### src/rtl/uart_blk_pkg.sv
// Shared types and constants for the block-assembling UART receiver.
package uart_blk_pkg;

    typedef enum logic [1:0] {
        ST_IDLE  = 2'd0,
        ST_START = 2'd1,
        ST_DATA  = 2'd2,
        ST_STOP  = 2'd3
    } rx_state_t;

    localparam int unsigned OSR       = 16;
    localparam logic [3:0]  MID_TICK  = 4'd7;
    localparam logic [3:0]  LAST_TICK = 4'd15;

endpackage

### src/rtl/uart_blk_tick.sv
// Oversample tick generator: one-cycle tick every baud_divisor+1 clocks.
module uart_blk_tick (
    input  logic        clk,
    input  logic        rst,
    input  logic [15:0] baud_divisor,
    output logic        tick
);

    logic [15:0] div_cnt;

    // >= rather than == so a divisor lowered mid-count wraps immediately
    always_ff @(posedge clk) begin
        if (rst) begin
            div_cnt <= '0;
            tick    <= 1'b0;
        end else if (div_cnt >= baud_divisor) begin
            div_cnt <= '0;
            tick    <= 1'b1;
        end else begin
            div_cnt <= div_cnt + 16'd1;
            tick    <= 1'b0;
        end
    end

endmodule

### src/rtl/uart_blk_rx.sv
// UART receiver (8N1, 16x oversample) that assembles BLK_BYTES bytes into a block.
// Optional inter-byte timeout flush enabled by defining UART_BLK_RX_TIMEOUT_EN.
module uart_blk_rx
    import uart_blk_pkg::*;
#(
    parameter int unsigned BLK_BYTES = 16,
    parameter int unsigned TMO_BITS  = 32
) (
    input  logic                   clk,
    input  logic                   rst,
    input  logic [15:0]            baud_divisor,
    input  logic                   rx,
    output logic [8*BLK_BYTES-1:0] blk_data,
    output logic                   blk_valid,
    input  logic                   blk_ready,
    output logic                   frm_err,
    output logic                   ovr_err,
    output logic                   tmo_evt,
    output logic [1:0]             state
);

    localparam int unsigned IDX_W = (BLK_BYTES > 1) ? $clog2(BLK_BYTES) : 1;
    localparam logic [IDX_W-1:0] LAST_IDX = IDX_W'(BLK_BYTES - 1);

    logic                   rx_s1, rx_s2;
    logic                   tick;
    rx_state_t              st;
    logic [3:0]             tick_cnt;
    logic [2:0]             bit_idx;
    logic [7:0]             shreg;
    logic [IDX_W-1:0]       byte_idx;
    logic [8*BLK_BYTES-1:0] blk_buf;
    logic                   blk_done;

`ifdef UART_BLK_RX_TIMEOUT_EN
    localparam int unsigned TMO_TICKS = TMO_BITS * OSR;
    localparam int unsigned TMO_W     = $clog2(TMO_TICKS + 1);
    logic [TMO_W-1:0] tmo_cnt;
`else
    assign tmo_evt = 1'b0;
`endif

    assign state = st;

    always_ff @(posedge clk) begin
        if (rst) begin
            rx_s1 <= 1'b1;
            rx_s2 <= 1'b1;
        end else begin
            rx_s1 <= rx;
            rx_s2 <= rx_s1;
        end
    end

    uart_blk_tick u_tick (
        .clk          (clk),
        .rst          (rst),
        .baud_divisor (baud_divisor),
        .tick         (tick)
    );

    always_ff @(posedge clk) begin
        if (rst) begin
            st       <= ST_IDLE;
            tick_cnt <= '0;
            bit_idx  <= '0;
            shreg    <= '0;
            byte_idx <= '0;
            blk_buf  <= '0;
            blk_done <= 1'b0;
            frm_err  <= 1'b0;
`ifdef UART_BLK_RX_TIMEOUT_EN
            tmo_cnt  <= '0;
            tmo_evt  <= 1'b0;
`endif
        end else begin
            blk_done <= 1'b0;
            frm_err  <= 1'b0;
`ifdef UART_BLK_RX_TIMEOUT_EN
            tmo_evt  <= 1'b0;
`endif
            if (tick) begin
                unique case (st)
                    ST_IDLE: begin
                        if (!rx_s2) begin
                            st       <= ST_START;
                            tick_cnt <= '0;
`ifdef UART_BLK_RX_TIMEOUT_EN
                            tmo_cnt  <= '0;
                        end else if (byte_idx != '0) begin
                            if (tmo_cnt == TMO_W'(TMO_TICKS - 1)) begin
                                tmo_cnt  <= '0;
                                byte_idx <= '0;
                                tmo_evt  <= 1'b1;
                            end else begin
                                tmo_cnt <= tmo_cnt + TMO_W'(1);
                            end
`endif
                        end
                    end
                    ST_START: begin
                        if (tick_cnt == MID_TICK) begin
                            tick_cnt <= '0;
                            bit_idx  <= '0;
                            st       <= rx_s2 ? ST_IDLE : ST_DATA;
                        end else begin
                            tick_cnt <= tick_cnt + 4'd1;
                        end
                    end
                    ST_DATA: begin
                        if (tick_cnt == LAST_TICK) begin
                            tick_cnt <= '0;
                            shreg    <= {rx_s2, shreg[7:1]};
                            if (bit_idx == 3'd7) begin
                                st <= ST_STOP;
                            end else begin
                                bit_idx <= bit_idx + 3'd1;
                            end
                        end else begin
                            tick_cnt <= tick_cnt + 4'd1;
                        end
                    end
                    ST_STOP: begin
                        if (tick_cnt == LAST_TICK) begin
                            tick_cnt <= '0;
                            st       <= ST_IDLE;
                            if (rx_s2) begin
                                blk_buf[8*byte_idx +: 8] <= shreg;
                                if (byte_idx == LAST_IDX) begin
                                    byte_idx <= '0;
                                    blk_done <= 1'b1;
                                end else begin
                                    byte_idx <= byte_idx + IDX_W'(1);
                                end
                            end else begin
                                frm_err <= 1'b1;
                            end
                        end else begin
                            tick_cnt <= tick_cnt + 4'd1;
                        end
                    end
                endcase
            end
        end
    end

    // Completion beats a stalled consumer only when it is accepting this very cycle
    always_ff @(posedge clk) begin
        if (rst) begin
            blk_data  <= '0;
            blk_valid <= 1'b0;
            ovr_err   <= 1'b0;
        end else begin
            ovr_err <= 1'b0;
            if (blk_done) begin
                if (!blk_valid || blk_ready) begin
                    blk_data  <= blk_buf;
                    blk_valid <= 1'b1;
                end else begin
                    ovr_err <= 1'b1;
                end
            end else if (blk_valid && blk_ready) begin
                blk_valid <= 1'b0;
            end
        end
    end

endmodule

### config.mk
export PLATFORM = ihp-sg13g2
export DESIGN_NAME = uart_blk_rx
export DESIGN_NICKNAME = d
export VERILOG_FILES = /design/src/rtl/uart_blk_pkg.sv /design/src/rtl/uart_blk_tick.sv /design/src/rtl/uart_blk_rx.sv
export SDC_FILE = /design/constraint.sdc
export NUM_CORES = 1
export LEC_CHECK = 0
export ABC_CLOCK_PERIOD_IN_PS = 2600
export BUFFER_PORTS_ARGS = -buffer_cell sg13g2_buf_2
export CAP_MARGIN = 10
export CORE_AREA = 30 30 266 246
export CTS_CLUSTER_SIZE = 5
export DETAILED_ROUTE_END_ITERATION = 7
export DIE_AREA = 0 0 296 276
export GPL_TIMING_DRIVEN = 1
export HOLD_SLACK_MARGIN = 0.12
export MAX_ROUTING_LAYER = Metal4
export PLACE_DENSITY = 0.77
export SYNTH_ARGS = -nofsm -noshare
export SYNTH_HDL_FRONTEND = slang
export SYNTH_HIERARCHICAL = 1
export SYNTH_SLANG_ARGS = --single-unit
### constraint.sdc
create_clock -name clk -period 2.6 [get_ports clk]
set_input_delay 0.52 -clock clk [delete_from_list [all_inputs] [get_ports clk]]
set_output_delay 0.52 -clock clk [all_outputs]
set_load 0.01 [all_outputs]
==> flow_summary.ini, run 1 <==
[status]
status = complete, but fails checks
violations = max-fanout violations

[clocking]
cts_tree = done
clkTransAtPathRegs_ns = 0.02
ctsHoldBuffers = 0
cts_made_buffers = 77
clock_latency_ns = 0.39
clockRootBuffer = buf_8
numClockSinks = 300
cts.path.max_buffers = 3
cts_resized = 0
htreeDepth = 4
cts_setup_buffers = 0

[timing]
max_slew_margin = 0.731
fmax_mhz = 545
setup_tns_ns = 0
rsz0062_at_grt = no
worst_slew_pin_slew_ns = 0.674
min_period_ns = 1.84
slew_viol_final = 0
period_share = 0.706
setup_viol = 0
finalHoldViolCount = 0
fin_skew_ns = 0.00573
drv_fanout = 1

[yosys]
synth_area_leader_cell = dfrbpq_1
syn_area_per_cell_um2 = 17.7
synth_top_area_share = 0.592
synth-warning-count = 4
yosysMostFrequentCell = nand2_1
synth_compound_area_frac = 0.102
ys_seq_area_frac = 0.592
synth_xor_area_frac = 0.0140
netlist_area_um2 = 24800
synth_comb_area_leader = simple AND/OR/NAND/NOR gates
synthCells = 1402
synth.area.top_cells = dfrbpq_1 59%, nand2_1 9.9%, a21oi_1 6.8%, mux2_1 3.8%, nor2b_1 2.9%
synth-simple-area-share = 0.206
synth_mux_area_frac = 0.0380
synth.distinct_cells = 36
synth-seq-cells = 300
ys.flop_type = dfrbpq_1
synth_common_cells = 340 x nand2_1, 300 x dfrbpq_1, 186 x a21oi_1

[grt]
grt_max_degree = 17
grt_pass1_vias = 11500
grt_pass1_wl_mm = 81.8
antenna_found_initial = 0
grt_usage = 0.117
gr-total-overflow = 0

[floorplanning]
start_util = 0.489
fp.dieW_um = 296
fp-row-count = 57
io_pins = 154
taps = 0
dieArea_um2 = 81700
die_h_um = 276
core_um2 = 50800

[pwr]
p_seq_frac = 0.497
combPwrFrac = 0.012
irDropWorstVdd_v = 0.00547
swShare = 0.145
pwr_density_cell_nw_per_um2 = 395
p_leak_uw = 1.39
power_switching_uw = 1840
internal-power_uw = 10800
pwr-share-clk = 0.491

[place]
portBuffers = 152
hpwl_mm = 40.0
dp.cells = 1862
gp_congestion = 0.664

[worst_setup_path]
path_buf_inv = 1
critPathTopFamily = simple AND/OR/NAND/NOR gates
cp_data_arrival_time_ns = 2.10
endpoint_kind = flip-flop
worstSetupPathType = flip-flop to flip-flop
cp-start-kind = flip-flop
crit_fanout = 8
cp_slowest_cell = nand3_1
crit_required_ns = 2.86
worstPathCellList = nand4_1 -> buf_1 -> nor2_1 -> nand3_1 -> mux2_1
critPathMaxStageDelay_ns = 0.53
regToRegSetupSlack_ns = 0.76

[route]
drt_first_pass_iters = 5
vias = 10900
routedWlPerCell_um = 27.5
wl_metal4_mm = 1.42
drc = 0
routed_wirelength_mm = 53.4
dr.first_iter.drc_count = 487
metal3_length_mm = 24.2
drt-metal2-wl_mm = 27.8
via_per_inst = 5.60
ant_nets = 0

[layout]
num-nets-final = 1961
final_util = 0.629
diodes = 0
fin_cells = 1943
layout-drive-gt1-share = 0.129
syn2layout_area_growth_pct = 28.8

[job]
max_cap_violations = 0

[min_path]
hold_class = flip-flop to flip-flop
final cells by class:
class | instances | area (um2)
Timing Repair Buffer | 287 | 2370
Clock buffer | 81 | 3650
Inverter | 19 | 103
Tie cell | 301 | 2180
Sequential cell | 300 | 14700
Multi-Input combinational cell | 955 | 8940
Fill cell | 2463 | 18800
flip-flops by register name, indices dropped and copies added, names as in the netlist, 2 cells and up:
register        count
blk_buf           128
u_tick/div_cnt     16
bit_idx             3
shreg               8
tick_cnt            4
blk_data          128
state               2
byte_idx            4
placed cells by master (no fill, tap or decap), types with 2 or more instances in the layout:
| master | count |
|---|---|
| buf_16 | 80 |
| or4_1 | 4 |
| dfrbpq_1 | 300 |
| tiehi | 300 |
| or2_1 | 4 |
| nor4_1 | 7 |
| nor2_1 | 25 |
| nand3_1 | 25 |
| and4_1 | 5 |
| buf_2 | 158 |
| nand2_1 | 340 |
| and2_1 | 10 |
| or3_1 | 2 |
| a21oi_1 | 186 |
| nand3b_1 | 27 |
| a22oi_1 | 6 |
| a21o_1 | 10 |
| buf_1 | 129 |
| o21ai_1 | 71 |
| nand2_2 | 2 |
| xor2_1 | 9 |
| inv_1 | 19 |
| nor4_2 | 5 |
| nand4_1 | 17 |
| mux2_1 | 52 |
| nor2b_1 | 78 |
| nand2b_1 | 20 |
| xnor2_1 | 15 |
| nor3_1 | 29 |
| nor3_2 | 2 |
routing by layer:
layer   global-route usage  vias to the layer above  share of wire
Metal4             0.00109                        0          0.027
Metal2               0.207                     4962           0.52
Metal3               0.138                      219           0.45
Metal5                   -                        -              0
Metal1                   -                     5705              -
worst paths after layout:
check | from | end | depth (start not counted)
max reg2reg | tick_cnt[1] | blk_buf[34] | 5
min reg2reg | blk_buf[79] | blk_data[79] | 2
max | tick_cnt[1] | blk_buf[34] | 5
min | blk_buf[79] | blk_data[79] | 2
tightest hold or removal path: stages (launching register included):
cell and delay, ns:
dfrbpq_1 0.17, nand2_1 0.04, a21oi_1 0.05
per-stage QoR:
stage	hold slack (ns)	power [uW]	setup WS (ns)	cell area (um2)
final	0.293	12600	0.765	32000
after CTS	0.270	12600	0.806	32000
after global routing	0.270	12900	0.623	32000
after detailed placement	0.287	6450	0.758	28300
after global placement	0.272	6450	0.789	28300
after floorplan	0.266	6420	1.12	27000
power groups by stage:
stage	Combinational [uW]	Clock [uW]	Sequential, uW
finish	149	6200	6270
detailed placement	136	0	6320
global route	167	6410	6270
CTS	137	6210	6270
floorplan	103	0	6310
global placement	134	0	6320
cell families after synthesis:
group / after synthesis
buf+inv: 144
compound gates: 274
simple gates: 605
xor+xnor: 24
flops: 300
other cells: 3
mux: 52
Power figures use the tool's default switching activity.
==> run 2: changes to the inputs <==
ABC_CLOCK_PERIOD_IN_PS = 1750   (was 2600)
clock period = 1.75 ns   (was 2.6 ns; I/O delays follow)
==> run 2 against run 1 <==
The run still ends with max-fanout violations unresolved. Fmax increased by 18%. Largest power group unchanged. Wire length is 1.7% lower. Global-route usage shrank 0.15 points. Core utilization up 0.38 points. Cell area grew 0.60%. Flip-flop and latch count stayed put. Non-clock buffer count grew 17. Clock skew increased by 0.0055 ns.
==> flow_summary.ini, run 2 (synthesis results as in run 1) <==
[status]
violations = max-fanout violations
status = complete, but fails checks

[grt]
grt_pass1_vias = 11500
antenna_found_initial = 0
grt_usage = 0.116
grt_max_degree = 17
grt_pass1_wl_mm = 80.6
gr-total-overflow = 0

[worst_setup_path]
endpoint_kind = flip-flop
cp_data_arrival_time_ns = 1.80
crit_fanout = 8
critPathMaxStageDelay_ns = 0.43
path_buf_inv = 1
cp_slowest_cell = nor4_2
worstPathCellList = nand4_1 -> buf_1 -> nor4_2 -> nand2_1 -> a21oi_1
cp-start-kind = flip-flop
critPathTopFamily = simple AND/OR/NAND/NOR gates
worstSetupPathType = flip-flop to flip-flop
crit_required_ns = 2.00

[floorplanning]
die_h_um = 276
fp-row-count = 57
io_pins = 154
fp.dieW_um = 296
dieArea_um2 = 81700
start_util = 0.489
taps = 0
core_um2 = 50800

[route]
via_per_inst = 5.52
routedWlPerCell_um = 26.8
drt_first_pass_iters = 4
routed_wirelength_mm = 52.5
vias = 10800
dr.first_iter.drc_count = 445
ant_nets = 0
drc = 0

[layout]
num-nets-final = 1978
diodes = 0
layout-drive-gt1-share = 0.135
mostFrequentLayoutCell = nand2_1
fill_cells = 2479
reg_top3 = blk_buf x128, blk_data x128, u_tick/div_cnt x16
layout_common_cells = 340 x nand2_1, 300 x dfrbpq_1, 300 x tiehi, 186 x a21oi_1, 169 x buf_2
syn2layout_area_growth_pct = 29.5

[pwr]
pwr_density_cell_nw_per_um2 = 582
total_power_uw = 18700
irDropWorstVdd_v = 0.0121
p_leak_uw = 1.38

[timing]
slew_viol_final = 0
max_slew_margin = 0.810
drv_fanout = 1
fmax_mhz = 645
worst_slew_pin_slew_ns = 0.476
finalHoldViolCount = 0
rsz0062_at_grt = no
min_period_ns = 1.55
period_share = 0.886
setup_viol = 0
setup_tns_ns = 0
fin_skew_ns = 0.0113

[clocking]
clock_latency_ns = 0.39
clkTransAtPathRegs_ns = 0.02
cts_setup_buffers = 0
cts_made_buffers = 77
cts_tree = done
numClockSinks = 300
htreeDepth = 4
clockRootBuffer = buf_8
cts.path.max_buffers = 3

[place]
hpwl_mm = 40.5
portBuffers = 152
gp_congestion = 0.666

[min_path]
hold_class = input pin to flip-flop

[job]
max_cap_violations = 0
-- run 2: cell types whose count changed in the layout (fill, tap and decap cells not counted), sizes merged --
cell and change:
dlygate4sd3 +1, buf +16
-- run 2: final cells by class --
cell class | instances | area (um2) | area share
inverters | 19 | 103 | 0.00322
repair buffers | 304 | 2560 | 0.0797
tie cells | 301 | 2180 | 0.0680
multi-input cells | 955 | 8940 | 0.278
flip-flops and latches | 300 | 14700 | 0.457
clock buffers | 81 | 3650 | 0.114
-- run 2: where the power goes --
| group | total [uW] | switching (uW) | internal [uW] |
|---|---|---|---|
| Sequential | 9320 | 9.09 | 9310 |
| Clock | 9170 | 2510 | 6660 |
| Combinational | 222 | 165 | 57.2 |
-- run 2: final timing paths --
| kind | startpoint | endpoint | slack (ns) | cells after the start |
|---|---|---|---|---|
| worst max-delay path | state[0] | blk_buf[116] | 0.20 | 5 |
| worst min-delay path | blk_ready | ovr_err | 0.20 | 3 |
| worst max register to register | state[0] | blk_buf[116] | 0.20 | 5 |
| worst min register to register | rx_s1 | rx_s2 | 0.29 | 1 |
-- run 2: repair_timing --
item / 4_1_cts / 5_1_grt
hold buffers: 1 / 0
gates resized for setup: 0 / 0
endpoints found under the hold margin: 1 / 0
-- run 2: worst register-to-register path: cells and delay by family, from the launching register on --
kind                   cells  stage delay (ns)
AND/OR/NAND/NOR            3             0.88
flip-flops                 1             0.25
buffers and inverters      1             0.17
AO/OA/AOI/OAI              1             0.11
-- run 2: routing by layer --
| layer | track usage | routed length (um) | share of wire | up-vias |
|---|---|---|---|---|
| Metal5 | - | 0 | 0 | - |
| Metal1 | - | - | - | 5732 |
| Metal2 | 0.200 | 27000 | 0.51 | 4839 |
| Metal3 | 0.138 | 23800 | 0.45 | 254 |
| Metal4 | 0.00317 | 1670 | 0.032 | 0 |
-- run 2: metrics by stage --
step / util / hold slack, ns / cell area [um2] / cells / setup slack, ns
3_5_place_dp: 0.561 / 0.284 / 28500 / 1878 / 0.243
6_report: 0.633 / 0.198 / 32100 / 1960 / 0.200
2_1_floorplan: - / 0.266 / 27000 / 1700 / 0.442
3_3_place_gp: 0.561 / 0.280 / 28500 / 1878 / 0.287
5_1_grt: 0.633 / 0.181 / 32100 / 1960 / 0.0666
4_1_cts: 0.633 / 0.167 / 32100 / 1960 / 0.205
==> run 3: changes to the inputs <==
ABC_CLOCK_PERIOD_IN_PS = 1800   (was 1750)
PLACE_DENSITY = 0.68   (was 0.77)
clock period = 1.8 ns   (was 1.75 ns; I/O delays follow)
==> run 3 against run 2 <==
The flow still finishes with violations (max-fanout violations). Die area unchanged. Power decreased by 2.3%. Count of clock-buffer cells in the layout unchanged. Critical path type unchanged. Critical endpoint is now blk_buf[49]. Highest routed layer unchanged.
==> flow_summary.ini, run 3 (synthesis results as in run 1) <==
[status]
status = complete, but fails checks
violations = max-fanout violations

[worst_setup_path]
reg2regPathDepth = 5
worstSetupPathType = flip-flop to flip-flop
cp_data_arrival_time_ns = 1.88
cp_slowest_cell = nor4_2
cp-start-kind = flip-flop
worstPathCellList = nand4_1 -> nor4_2 -> buf_1 -> nand2_2 -> o21ai_1
critPathMaxStageDelay_ns = 0.40
endpoint_kind = flip-flop
crit_fanout = 7
crit_required_ns = 2.04

[floorplanning]
start_util = 0.489
core_um2 = 50800
fp-row-count = 57
taps = 0
die_h_um = 276
dieArea_um2 = 81700
io_pins = 154
fp.dieW_um = 296

[place]
hpwl_mm = 40.3
portBuffers = 152
gp_congestion = 0.656
placed_cell_area_um2 = 28700

[pwr]
internal-power_uw = 15600
pwr_density_cell_nw_per_um2 = 566
pwr-share-clk = 0.492
power_switching_uw = 2700
p_seq_frac = 0.495
swShare = 0.147
p_leak_uw = 1.36
irDropWorstVdd_v = 0.0126
combPwrFrac = 0.013

[layout]
mostFrequentLayoutCell = nand2_1
reg_top3 = blk_buf x128, blk_data x128, u_tick/div_cnt x16
syn2layout_area_growth_pct = 30.3
regArea_um2 = 14700
multi_input_area_um2 = 8940
finalInstanceArea_um2 = 32300
diodes = 0
layout-drive-gt1-share = 0.136
fill_cells = 2513
layout_common_cells = 340 x nand2_1, 300 x dfrbpq_1, 300 x tiehi, 186 x a21oi_1, 167 x buf_2
num-nets-final = 1993

[grt]
grt_pass1_vias = 11500
grt_pass1_wl_mm = 81.1
gr-total-overflow = 0
grt_usage = 0.116
antenna_found_initial = 0
grt_max_degree = 17

[timing]
worst_slew_pin_slew_ns = 0.427
period_share = 0.912
setup_tns_ns = 0
fmax_mhz = 609
max_slew_margin = 0.830
setup_viol = 0
rsz0062_at_grt = no
finalHoldViolCount = 0
min_period_ns = 1.64
drv_fanout = 1
fin_skew_ns = 0.00563
slew_viol_final = 0

[clocking]
clock_latency_ns = 0.39
cts_tree = done
clockRootBuffer = buf_8
htreeDepth = 4
cts_setup_buffers = 0
cts_resized = 0
cts_made_buffers = 77
clkTransAtPathRegs_ns = 0.02
cts.path.max_buffers = 3
numClockSinks = 300
ctsHoldBuffers = 0

[route]
dr.first_iter.drc_count = 571
vias = 10900
drt_first_pass_iters = 4
via_per_inst = 5.51
routed_wirelength_mm = 52.9
routedWlPerCell_um = 26.8
ant_nets = 0
drc = 0

[min_path]
hold_class = input pin to flip-flop
min_path_cells = 2

[job]
max_cap_violations = 0
## run 3: metrics by stage
stage,cells,hold slack (ns),total power (uW),worst slack (ns),util
after global placement,1894,0.277,9330,0.232,0.565
after global routing,1975,0.130,18600,0.0270,0.636
after floorplan,1700,0.266,9270,0.482,-
after CTS,1975,0.136,18300,0.192,0.636
after detailed placement,1894,0.280,9340,0.191,0.565
final,1975,0.163,18300,0.159,0.636
## run 3: layout make-up
class,count,area share
clock buffer,81,0.113
inverter,19,0.00320
multi-input combinational,955,0.277
sequential,300,0.455
tie,301,0.0676
timing repair buffer,319,0.0847
## run 3: power by group through the flow
| stage | sequential [uW] | clock (uW) | combinational (uW) |
|---|---|---|---|
| 2_1_floorplan | 9120 | 0 | 148 |
| 3_3_place_gp | 9120 | 0 | 211 |
| 3_5_place_dp | 9120 | 0 | 214 |
| 4_1_cts | 9060 | 9030 | 215 |
| 5_1_grt | 9060 | 9320 | 259 |
| 6_report | 9060 | 9000 | 229 |
## run 3: routing by layer
metal	track usage	wire [um]
Metal5	-	0
Metal4	0.00249	1180
Metal2	0.206	28300
Metal3	0.135	23500
## run 3: path summary, 6_finish.rpt
check               from  slack [ns]          end
max reg2reg  tick_cnt[0]        0.16  blk_buf[49]
max          tick_cnt[0]        0.16  blk_buf[49]
min                   rx        0.16        rx_s1
min reg2reg        rx_s1        0.29        rx_s2
## run 3: critical path, delay by kind of cell, from the launching register on
family / cells / cell delay (ns)
AO/OA/AOI/OAI: 1 / 0.13
AND/OR/NAND/NOR: 3 / 0.90
buffers and inverters: 1 / 0.23
flip-flops: 1 / 0.25
